$ cat src/rtl/reservation_station.sv
// Tomasulo reservation station in front of the integer functional unit.
// Holds decoded ops until both operands are valid, snoops two CDB ports for
// pending operands, and dispatches the oldest ready op as a registered bundle.
//
// Ports:
//   clk, reset (async, active-high), flush (sync clear of all entries)
//   issue_valid/issue_ready       : decode handshake (ready = any free slot)
//   issue_ctrl/dest/rj/rk/vj/vk/qj/qk : op, dest tag, operand values or tags
//   cdb0, cdb1                    : {valid, tag, data} result broadcasts
//   disp_stall                    : FU cannot accept this cycle
//   disp_a/b/ctrl/tag/issued      : registered dispatch bundle to the FU
module reservation_station #(
  parameter int ENTRIES = 4,
  parameter int TAG_W   = 4,
  parameter int DATA_W  = 16
) (
  input  logic                      clk,
  input  logic                      reset,
  input  logic                      flush,
  input  logic                      issue_valid,
  output logic                      issue_ready,
  input  logic [1:0]                issue_ctrl,
  input  logic [TAG_W-1:0]          issue_dest,
  input  logic                      issue_rj,
  input  logic                      issue_rk,
  input  logic [DATA_W-1:0]         issue_vj,
  input  logic [DATA_W-1:0]         issue_vk,
  input  logic [TAG_W-1:0]          issue_qj,
  input  logic [TAG_W-1:0]          issue_qk,
  input  logic [TAG_W+DATA_W:0]     cdb0,
  input  logic [TAG_W+DATA_W:0]     cdb1,
  input  logic                      disp_stall,
  output logic [DATA_W-1:0]         disp_a,
  output logic [DATA_W-1:0]         disp_b,
  output logic [1:0]                disp_ctrl,
  output logic [TAG_W-1:0]          disp_tag,
  output logic                      disp_issued
);

  localparam int IDX_W = (ENTRIES > 1) ? $clog2(ENTRIES) : 1;

  // Entry state
  logic [ENTRIES-1:0] busy;
  logic [ENTRIES-1:0] rj;
  logic [ENTRIES-1:0] rk;
  logic [1:0]         ctrl [ENTRIES];
  logic [TAG_W-1:0]   dest [ENTRIES];
  logic [DATA_W-1:0]  vj   [ENTRIES];
  logic [DATA_W-1:0]  vk   [ENTRIES];
  logic [TAG_W-1:0]   qj   [ENTRIES];
  logic [TAG_W-1:0]   qk   [ENTRIES];
  // older[i][j] = 1 when entry i was allocated before entry j; only
  // meaningful between busy entries.
  logic [ENTRIES-1:0] older [ENTRIES];

  // CDB fields
  logic              c0_v, c1_v;
  logic [TAG_W-1:0]  c0_tag, c1_tag;
  logic [DATA_W-1:0] c0_d, c1_d;

  assign c0_v   = cdb0[TAG_W+DATA_W];
  assign c0_tag = cdb0[TAG_W+DATA_W-1:DATA_W];
  assign c0_d   = cdb0[DATA_W-1:0];
  assign c1_v   = cdb1[TAG_W+DATA_W];
  assign c1_tag = cdb1[TAG_W+DATA_W-1:DATA_W];
  assign c1_d   = cdb1[DATA_W-1:0];

  // Allocation
  logic             alloc_en;
  logic [IDX_W-1:0] alloc_idx;

  assign issue_ready = ~&busy;
  assign alloc_en    = issue_valid & issue_ready & ~flush;

  always_comb begin
    alloc_idx = '0;
    for (int unsigned i = ENTRIES; i > 0; i--) begin
      if (!busy[i-1]) alloc_idx = IDX_W'(i - 1);
    end
  end

  // Issue-time bypass from the CDB (cdb0 has priority)
  logic              bj0, bj1, bk0, bk1;
  logic              new_rj, new_rk;
  logic [DATA_W-1:0] new_vj, new_vk;

  always_comb begin
    bj0    = c0_v && (c0_tag == issue_qj);
    bj1    = c1_v && (c1_tag == issue_qj);
    bk0    = c0_v && (c0_tag == issue_qk);
    bk1    = c1_v && (c1_tag == issue_qk);
    new_rj = issue_rj | bj0 | bj1;
    new_rk = issue_rk | bk0 | bk1;
    new_vj = issue_rj ? issue_vj : (bj0 ? c0_d : c1_d);
    new_vk = issue_rk ? issue_vk : (bk0 ? c0_d : c1_d);
  end

  // Snoop hits per entry
  logic [ENTRIES-1:0] hj0, hj1, hk0, hk1;

  always_comb begin
    hj0 = '0;
    hj1 = '0;
    hk0 = '0;
    hk1 = '0;
    for (int unsigned i = 0; i < ENTRIES; i++) begin
      hj0[i] = c0_v && (c0_tag == qj[i]);
      hj1[i] = c1_v && (c1_tag == qj[i]);
      hk0[i] = c0_v && (c0_tag == qk[i]);
      hk1[i] = c1_v && (c1_tag == qk[i]);
    end
  end

  // Oldest-eligible selection: an eligible entry is chosen when no other
  // eligible entry is older than it. Allocation order is strict, so at most
  // one entry qualifies.
  logic [ENTRIES-1:0] eligible;
  logic [ENTRIES-1:0] sel_oh;
  logic [IDX_W-1:0]   sel_idx;
  logic               disp_en;

  always_comb begin
    logic blocked;
    blocked  = 1'b0;
    eligible = busy & rj & rk;
    sel_oh   = '0;
    sel_idx  = '0;
    for (int unsigned i = 0; i < ENTRIES; i++) begin
      blocked = 1'b0;
      for (int unsigned j = 0; j < ENTRIES; j++) begin
        if (j != i && eligible[j] && older[j][i]) blocked = 1'b1;
      end
      sel_oh[i] = eligible[i] & ~blocked;
    end
    for (int unsigned i = 0; i < ENTRIES; i++) begin
      if (sel_oh[i]) sel_idx = IDX_W'(i);
    end
    disp_en = (|eligible) & ~disp_stall & ~flush;
  end

  always_ff @(posedge clk or posedge reset) begin
    if (reset) begin
      busy        <= '0;
      rj          <= '0;
      rk          <= '0;
      disp_a      <= '0;
      disp_b      <= '0;
      disp_ctrl   <= '0;
      disp_tag    <= '0;
      disp_issued <= 1'b0;
      for (int unsigned i = 0; i < ENTRIES; i++) begin
        ctrl[i]  <= '0;
        dest[i]  <= '0;
        vj[i]    <= '0;
        vk[i]    <= '0;
        qj[i]    <= '0;
        qk[i]    <= '0;
        older[i] <= '0;
      end
    end else if (flush) begin
      busy        <= '0;
      disp_issued <= 1'b0;
    end else begin
      disp_issued <= disp_en;
      if (disp_en) begin
        disp_a          <= vj[sel_idx];
        disp_b          <= vk[sel_idx];
        disp_ctrl       <= ctrl[sel_idx];
        disp_tag        <= dest[sel_idx];
        busy[sel_idx]   <= 1'b0;
      end

      for (int unsigned i = 0; i < ENTRIES; i++) begin
        if (busy[i] && !rj[i]) begin
          if (hj0[i]) begin
            rj[i] <= 1'b1;
            vj[i] <= c0_d;
          end else if (hj1[i]) begin
            rj[i] <= 1'b1;
            vj[i] <= c1_d;
          end
        end
        if (busy[i] && !rk[i]) begin
          if (hk0[i]) begin
            rk[i] <= 1'b1;
            vk[i] <= c0_d;
          end else if (hk1[i]) begin
            rk[i] <= 1'b1;
            vk[i] <= c1_d;
          end
        end
      end

      // The allocated slot is non-busy, so it never collides with the
      // dispatch or snoop updates above.
      if (alloc_en) begin
        busy[alloc_idx]  <= 1'b1;
        ctrl[alloc_idx]  <= issue_ctrl;
        dest[alloc_idx]  <= issue_dest;
        rj[alloc_idx]    <= new_rj;
        rk[alloc_idx]    <= new_rk;
        vj[alloc_idx]    <= new_vj;
        vk[alloc_idx]    <= new_vk;
        qj[alloc_idx]    <= issue_qj;
        qk[alloc_idx]    <= issue_qk;
        older[alloc_idx] <= '0;
        for (int unsigned j = 0; j < ENTRIES; j++) begin
          if (IDX_W'(j) != alloc_idx) older[j][alloc_idx] <= 1'b1;
        end
      end
    end
  end

endmodule
$ cat config.mk
export PLATFORM = ihp-sg13g2
export DESIGN_NAME = reservation_station
export DESIGN_NICKNAME = d
export VERILOG_FILES = /design/src/rtl/reservation_station.sv
export SDC_FILE = /design/constraint.sdc
export NUM_CORES = 1
export LEC_CHECK = 0
export BUFFER_PORTS_ARGS = -buffer_cell sg13g2_buf_4
export CAP_MARGIN = 10
export CORE_ASPECT_RATIO = 0.8
export CORE_MARGIN = 20
export CORE_UTILIZATION = 55
export CTS_CLUSTER_DIAMETER = 100
export DETAILED_ROUTE_END_ITERATION = 16
export PLACE_DENSITY = 0.89
export REMOVE_ABC_BUFFERS = 1
export SYNTH_ARGS = -nofsm -noshare
export SYNTH_HDL_FRONTEND = slang
export SYNTH_SLANG_ARGS = --single-unit
$ cat constraint.sdc
create_clock -name clk -period 5.13 [get_ports clk]
set_input_delay 0.7695 -clock clk [delete_from_list [all_inputs] [get_ports clk]]
set_output_delay 0.7695 -clock clk [all_outputs]
set_load 0.005 [all_outputs]
==> results of run 1 <==
-- worst min-delay path, delay by kind of cell (launching register included) --
kind / cells / cell delay (ns)
AO/OA/AOI/OAI: 1 / 0.05
flip-flops: 1 / 0.17
AND/OR/NAND/NOR: 1 / 0.04
-- where the power goes --
group | switching, mW | internal [mW]
sequential | 0.173 | 3.12
combinational | 0.466 | 0.515
clock | 0.575 | 1.04
total | 1.21 | 4.67
-- flip-flops by register name, indices dropped and copies added, names as in the netlist, 8 cells and up --
signal and count:
disp_b 16, vj 64, dest 16, qj 16, ctrl 8, older 9
disp_a 16, vk 64, qk 16
-- worst paths after layout --
path,from,to,slack [ns],cells after the start
max,cdb0[16],vj[19],2.55,10
min,vj[2],vj[2],0.29,2
max reg2reg,busy[0],disp_a[3],2.86,9
min reg2reg,vj[2],vj[2],0.29,2
max in group asynchronous,reset,disp_a[3],2.99,7
min in group asynchronous,reset,qk[6],0.87,2
-- metal layers --
metal,share of wire,wire [µm]
Metal3,0.45,29600
Metal2,0.46,30500
Metal4,0.086,5670
Metal5,0.0062,408
-- cell families after synthesis --
group	count (synthesis)
AO/OA/AOI/OAI	487
multiplexers	214
XOR/XNOR	80
AND/OR/NAND/NOR	312
buffers and inverters	379
flip-flops	244
-- cells in the mapped netlist (all sizes together) --
library cell / instances / area [µm²]
or3: 2 / 25.4
xnor2: 21 / 305
nor2b: 22 / 200
or2: 5 / 45.4
inv: 158 / 862
a22oi: 158 / 1710
nand3b: 3 / 38.1
nand2: 57 / 417
nor2: 103 / 748
nor3: 22 / 229
nand3: 28 / 254
dfrbpq: 244 / 12000
a21o: 9 / 114
nand2b: 10 / 90.7
nor4: 7 / 76.2
nand4: 17 / 185
and4: 2 / 29.0
o21ai: 175 / 1590
a221oi: 28 / 406
xor2: 59 / 856
buf: 221 / 2300
and2: 8 / 72.6
mux2: 214 / 3880
a21oi: 117 / 1060
and3: 26 / 330
-- final cells by class --
| cell class | instances | area share |
|---|---|---|
| Multi-Input combinational cell | 1093 | 0.412 |
| Inverter | 158 | 0.0280 |
| Sequential cell | 244 | 0.389 |
| Timing Repair Buffer | 362 | 0.117 |
| Clock buffer | 41 | 0.0541 |
| Clock inverter | 1 | 0.000354 |
==> results.md, run 1 <==
- The clock transition at the registers of the reported paths is roughly 0.030 ns.
- The sequential cell area is ~12000 µm².
- In the final layout, the share of cells above drive strength 1 is 0.0958.
- After synthesis, the share of cell area in mux cells is 0.140.
- Once placement finished, the instance area stood at between 20000 and 30000 µm².
- The smallest hold slack is just under 0.3 ns.
- The longest clock path from root to sink contains 3 buffers.
- The run finished with clean final reports.
- The Metal2 usage is 0.289.
- The count of clock tree sinks is roughly 240.
- Setup repair after global routing left no endpoint under its margin.
- The gate count after technology mapping is between 1500 and 2000.
- The total track usage is 0.120.
- Counting flops and latches in the post-synthesis netlist gives around 240.
- The final setup violation count is 0.
- The headroom to the max-slew limit is 0.779.
- The synthesized area per cell is 16.2 µm².
- The number of top-level pins is between 100 and 150.
- The via count of the first global-routing pass is roughly 14000.
- The count of antenna diodes in the layout is 0.
- After detailed routing, the number of vias per cell comes to around 7.3.
- Across the run, the number of max-cap violations was 0.
- The hold violation count in the final report is 0.
- Buffers added to address setup during post-CTS repair amount to 0.
- Of the synthesized area, sequential elements account for 0.430.
- The routed layout has 13844 vias.
- The number of max-fanout violations in the final report is 0.
- In this run the horizontal extent of the chip is 291 µm.
- The count of unresolved DRC violations after routing is 0.
- The last weighted congestion value of the routability-driven placer is between 0.5 and 0.6.
- The total power is just under 6 mW.
- In this design, the largest share of critical-path delay is due to buffers and inverters.
- The kind of path behind the tightest hold check is flop to flop.
- For this run, the share of the core covered by cells in the final layout is 0.623.
- The wire-length estimate of the detail-placed layout is just over 50 mm.
- The vertical die dimension is approximately 240 µm.
- Leaving out fill and tap cells, the most frequent cell in the layout is sg13g2_dfrbpq_1.
- For this run, the number of Yosys warnings is 1.
- The finished layout holds around 1900 standard cells, fillers aside.
- The final clock period utilization by the worst path is 0.503.
- The area fraction in and, or, nand and nor cells after synthesis is 0.0986.
- Dividing total power by cell area gives a power density of about 190 nW/µm².
- Across the routed clock network, the largest skew measured is roughly 0.0057 ns.
- The first global-routing pass estimated around 99 mm of wire.
- The routed length per instance is around 35 µm.
- The library cells used most frequently in the layout, excluding fill and tap cells, are sg13g2_dfrbpq_1 (244), sg13g2_buf_1 (228), sg13g2_mux2_1 (214).
- In this run, post-CTS hold repair placed 0 buffers.
- The data required time at the worst endpoint is around 5.3 ns.
- The summed instance area of the synthesized netlist is 27800 µm².
- The number of clock buffers inserted by TritonCTS is 40.
- The root buffer cell is sg13g2_buf_8.
- Along the worst path, the maximum fanout reaches 8.
- The initial core utilization is 0.563.
- Traced cell by cell, the critical path runs through buf_4 > buf_1 > xnor2_1 > nand3b_1 > buf_1 > buf_1 > o21ai_1 > a22oi_1 > a22oi_1 > o21ai_1.
- The sort of element at the end of the critical path is a flop.
- Buffers placed on the I/O ports in this run total between 100 and 150.
- For this run, the slowest stage of the critical path takes between 0.4 and 0.5 ns.
- The combinational family with the most area after synthesis is compound AO/OA/AOI/OAI gates.
- The final count of pins violating max slew is 0.
- CTS built an H-tree with a depth of 3.
- The multi-input gate area in the final layout is roughly 13000 µm².
- The analysis attributes to cell leakage a power of 1390 nW.
- The first-pass detailed-route iteration total is 5.
- The final worst slack is 2.55 ns.
- The global-route track usage on Metal4 is 0.00695.
- The number of nets with antenna violations after detailed routing is 0.
- Together, buffers and inverters on the worst path number 4.
- Synthesis instantiated 31 different standard cells from the library.
- The number of nets in the layout is between 1500 and 2000.
- The area growth from synthesis to layout is 10.7%.
- In this run the standard cell core region covers 49300 µm².
- STA classifies the critical path startpoint as an input pin.
- The maximum frequency from static timing analysis is 387 MHz.
- After floorplanning, the core was divided into 52 placement rows.
- Of the total synthesized cell area, the portion taken by XOR and XNOR cells is 0.0418.
- The worst-margin pin slew is 0.554 ns.
- The total routed wirelength is 66.2 mm.
- The worst ir drop on vdd is roughly 3.1 mV.
- The first-iteration detailed-routing DRC count is 1332.
- The design received a total of 0 well taps at floorplan.
- The slowest stage of the critical path belongs to the cell sg13g2_xnor2_1.
- The pin count of the biggest net entering global routing is 9.
- The layout has about 2400 filler cells.
- The worst setup path is of the input pin to flop kind.
- At the placement stage, the worst setup path has a slack of 2.34 ns.
- In the global route stage, Metal3 resource usage came out at 0.193.
- The most frequent cell on the critical path is sg13g2_buf_1.
- The compound-gate portion of the synthesized area is 0.176.
- The quantity of gates resized following cts is 0.
- Summing all non-filler instances in the final layout gives an area of ~31000 µm².
- The die covers about 70000 µm².
- At the later pin of the worst-skew pair, clock insertion delay measures around 0.29 ns.
- STA puts the critical path data arrival time at ~2.8 ns.
- After layout, the minimum clock period comes to about 2.6 ns.
- For the final routed database, the setup TNS stands at 0 ns.
- Metal2 is the most crowded layer.
- Summed over all layers, the global routing overflow is 0.
- The cell count after placement is 1857.
- The TritonCTS clock tree is done.
- The number of antenna violations at the first check in global routing is 0.
(Power assumes the default switching activity.)
==> inputs of run 2 (changes only) <==
- clock period: 5.13 -> 2.2 ns (I/O delays scaled with it)
==> run 2 against run 1 <==
Compared with the run above: first-iteration DRC count up 11%; clock skew up 0.0073 ns; global-route usage up 0.41 points; combinational power up 140%; hold slack worse by 0.085 ns; clock-buffer cell count unchanged; die area unchanged; register-to-register slack worse by 2.5 ns; worst setup slack worse by 2.2 ns; utilization up 0.92 points; critical path depth down 3.
==> results.md, run 2 (synthesized netlist as in run 1, its figures left out) <==
- The maximum level of the CTS H-tree came to 3 (unchanged).
- The final period demand of the worst path is roughly 1.9 ns.
- The quantity of gates resized following cts is 0 (unchanged).
- The switching power total is 2.86 mW (was 1.21 mW).
- The cell row count is 52 (unchanged).
- The switching portion of total power is 0.208 (was 0.206).
- The detailed-placement wirelength estimate is 52.6 mm (was 51.6 mm).
- The worst ir drop on vdd is 6.93 mV (was 3.11 mV).
- The stage delay of the slowest cell on the critical path is 0.37 ns (was 0.43 ns).
- The number of top-level pins was 135 (unchanged).
- The number of max-fanout violations in the final report is 0 (unchanged).
- The total routed wirelength is 67.9 mm (was 66.2 mm).
- The cell area after layout is 31200 µm² (was 30800 µm²).
- The final setup violation count is 0 (unchanged).
- The cell-internal power is 10.9 mW (was 4.67 mW).
- Most used cells in the layout excluding fill and tap cells: sg13g2_dfrbpq_1 (244), sg13g2_buf_1 (240), sg13g2_mux2_1 (214) (was sg13g2_dfrbpq_1 (244), sg13g2_buf_1 (228), sg13g2_mux2_1 (214)).
- The count of clock tree sinks is 244 (unchanged).
- The final count of pins violating max slew is 0 (unchanged).
- The vertical die dimension came to 241 µm (unchanged).
- The number of hold-repair buffers added at the cts stage is 0 (unchanged).
- The via count was 14413 (was 13844).
- The final-layout fill cell count came to 2278 (was 2374).
- The root buffer cell is sg13g2_buf_8 (unchanged).
- The count of buffers from port buffering is 134 (unchanged).
- The routed length per instance is 35.0 µm (was 34.8 µm).
- The combinational share of power is 0.168 (was 0.167).
- The clock transition at the registers of the reported paths is 0.03 ns (about the same).
- The headroom to the max-slew limit came to 0.739 (was 0.779).
- The leakage component of the power was 1380 nW (was 1390 nW).
- The maximum fanout along the worst path is 8 (unchanged).
- The worst clock skew on the final layout is 0.0130 ns (was 0.00566 ns).
- The core occupancy in the finished layout is 0.633 (was 0.623).
- The most common cell after layout, fill and taps aside is sg13g2_dfrbpq_1 (unchanged).
- Registers with the highest flip-flop counts: vj: 64 flops, vk: 64 flops (unchanged).
- The last weighted congestion value of the routability-driven placer is 0.562 (was 0.552).
- The number of nets in the layout is 2035 (was 1994).
- The count of antenna diodes in the layout is 0 (unchanged).
- The area added between synthesis and finish is 12.3% (was 10.7%).
- Timing would allow up to ~540 MHz.
- The kind of start point of the critical path is a flop (was input pin).
- The worst-margin pin slew was 0.653 ns (was 0.554 ns).
- The number of tap instances was 0 (unchanged).
- The count of unresolved DRC violations after routing is 0 (unchanged).
- The power density of the placed cells is 441 nW/µm² (was 191 nW/µm²).
- The initial core utilization is 0.563 (unchanged).
- The setup total negative slack came to 0 ns (unchanged).
- The first-iteration detailed-routing DRC count is 1475 (was 1332).
- The number of antenna violations at the first check in global routing is 0 (unchanged).
- The die footprint is 70200 µm² (unchanged).
- The number of violations of the max-capacitance limit is 0 (unchanged).
- The data required time at the worst endpoint was 2.36 ns (was 5.30 ns).
- The width of the die came to 291 µm (unchanged).
- The total track usage is 0.124 (was 0.120).
- The first-pass GRT wire length was 102 mm (was 99.3 mm).
- The standard cell area after detailed placement is 29500 µm² (was 29100 µm²).
- The data arrival time at the worst-slack endpoint is 2.02 ns (was 2.75 ns).
- The buffer count from post-CTS setup fixing is 0 (unchanged).
- The hold violation count in the final report came to 0 (unchanged).
- The via count normalized by instance count came to 7.43 (was 7.29).
- The classification of the worst setup path was flop to flop (was input pin to flop).
- Status: completed (unchanged).
- The number of nets with antenna violations after detailed routing was 0 (unchanged).
- The kind of path behind the tightest hold check is input pin to flop (was flop to flop).
- The first-pass detailed-route iteration total was 5 (unchanged).
- The core box area is 49300 µm² (unchanged).
- The via count of the first global-routing pass was 13967 (was 13502).
- The latest clock arrival within the worst-skew pair was 0.30 ns (was 0.29 ns).
- The proportion of power drawn by flip-flops and latches came to 0.557 (was 0.559).
- The number of clock buffers inserted by TritonCTS is 40 (unchanged).
- The pin count of the biggest net entering global routing is 9 (unchanged).
- RSZ-0062 raised after global routing: no (unchanged).
- The fraction of layout instances using a drive strength above 1 was 0.109 (was 0.0958).
- The critical-path cell with the highest stage delay is sg13g2_or3_1 (was sg13g2_xnor2_1).
- The sort of element at the end of the critical path is a flop (unchanged).
- The aggregate global routing overflow was 0 (unchanged).
- Of the available clock period, the critical path in the final layout requires 0.843.
- The maximum clock path buffer count was 3 (unchanged).
- Ordered list of cells on the worst path: and3_1 > nor4_1 > or3_1 > buf_2 > buf_1 > a21oi_1 > a22oi_1 (was buf_4 > buf_1 > xnor2_1 > nand3b_1 > buf_1 > buf_1 > o21ai_1 > a22oi_1 > a22oi_1 > o21ai_1).
- The TritonCTS clock tree is done (unchanged).
- The portion of total power attributed to the clock network is 0.274 (about the same).
run 2: cell types whose count changed in the layout (fill, tap and decap cells not counted), sizes merged:
cell  change
buf      +41
run 2: cell type report:
type                    count  area (µm²)  area share
clock inverters             1        10.9    0.000349
clock buffers              41        1660      0.0533
inverters                 158         862      0.0276
multi-input cells        1093       12700       0.406
repair buffers            403        4050       0.130
flip-flops and latches    244       12000       0.383
run 2: path summary, 6_finish.rpt:
check | cells after the start | slack, ns | start | end
worst max-delay path | 7 | 0.34 | busy[1] | disp_a[4]
worst min-delay path | 3 | 0.21 | issue_dest[1] | dest[5]
worst max register to register | 7 | 0.34 | busy[1] | disp_a[4]
worst min register to register | 2 | 0.30 | disp_a[11] | disp_a[11]
max in group asynchronous | 5 | 1.07 | reset | vk[37]
min in group asynchronous | 3 | 0.60 | reset | vk[32]
run 2: power groups by stage:
stage	clock network, mW	logic (mW)	registers (mW)
after floorplan	0	1.28	7.66
after global placement	0	2.19	7.67
after detailed placement	0	2.26	7.71
after CTS	3.76	2.29	7.67
after global routing	3.93	2.51	7.75
final	3.78	2.32	7.68
run 2: per-stage QoR:
stage	cells	power (mW)	hold slack [ns]	worst slack, ns
6_report	1940	13.8	0.209	0.345
5_1_grt	1940	14.2	0.180	0.228
4_1_cts	1940	13.7	0.186	0.346
3_5_place_dp	1898	9.97	0.288	0.234
3_3_place_gp	1898	9.86	0.277	0.291
2_1_floorplan	1495	8.94	0.270	-2.46
run 2: routing by layer:
layer   GRT usage  vias to the layer above  wire length, µm
Metal1          -                     6578                -
Metal2      0.299                     6766            30900
Metal3      0.201                     1012            30500
Metal4    0.00535                       57             6110
Metal5   0.000635                        -              387
run 2: critical path, delay by kind of cell (launching register included):
kind	cells	cell delay (ns)
AOI/OAI and AO/OA	2	0.15
buffers and inverters	2	0.44
DFF	1	0.25
and+or+nand+nor	3	0.88
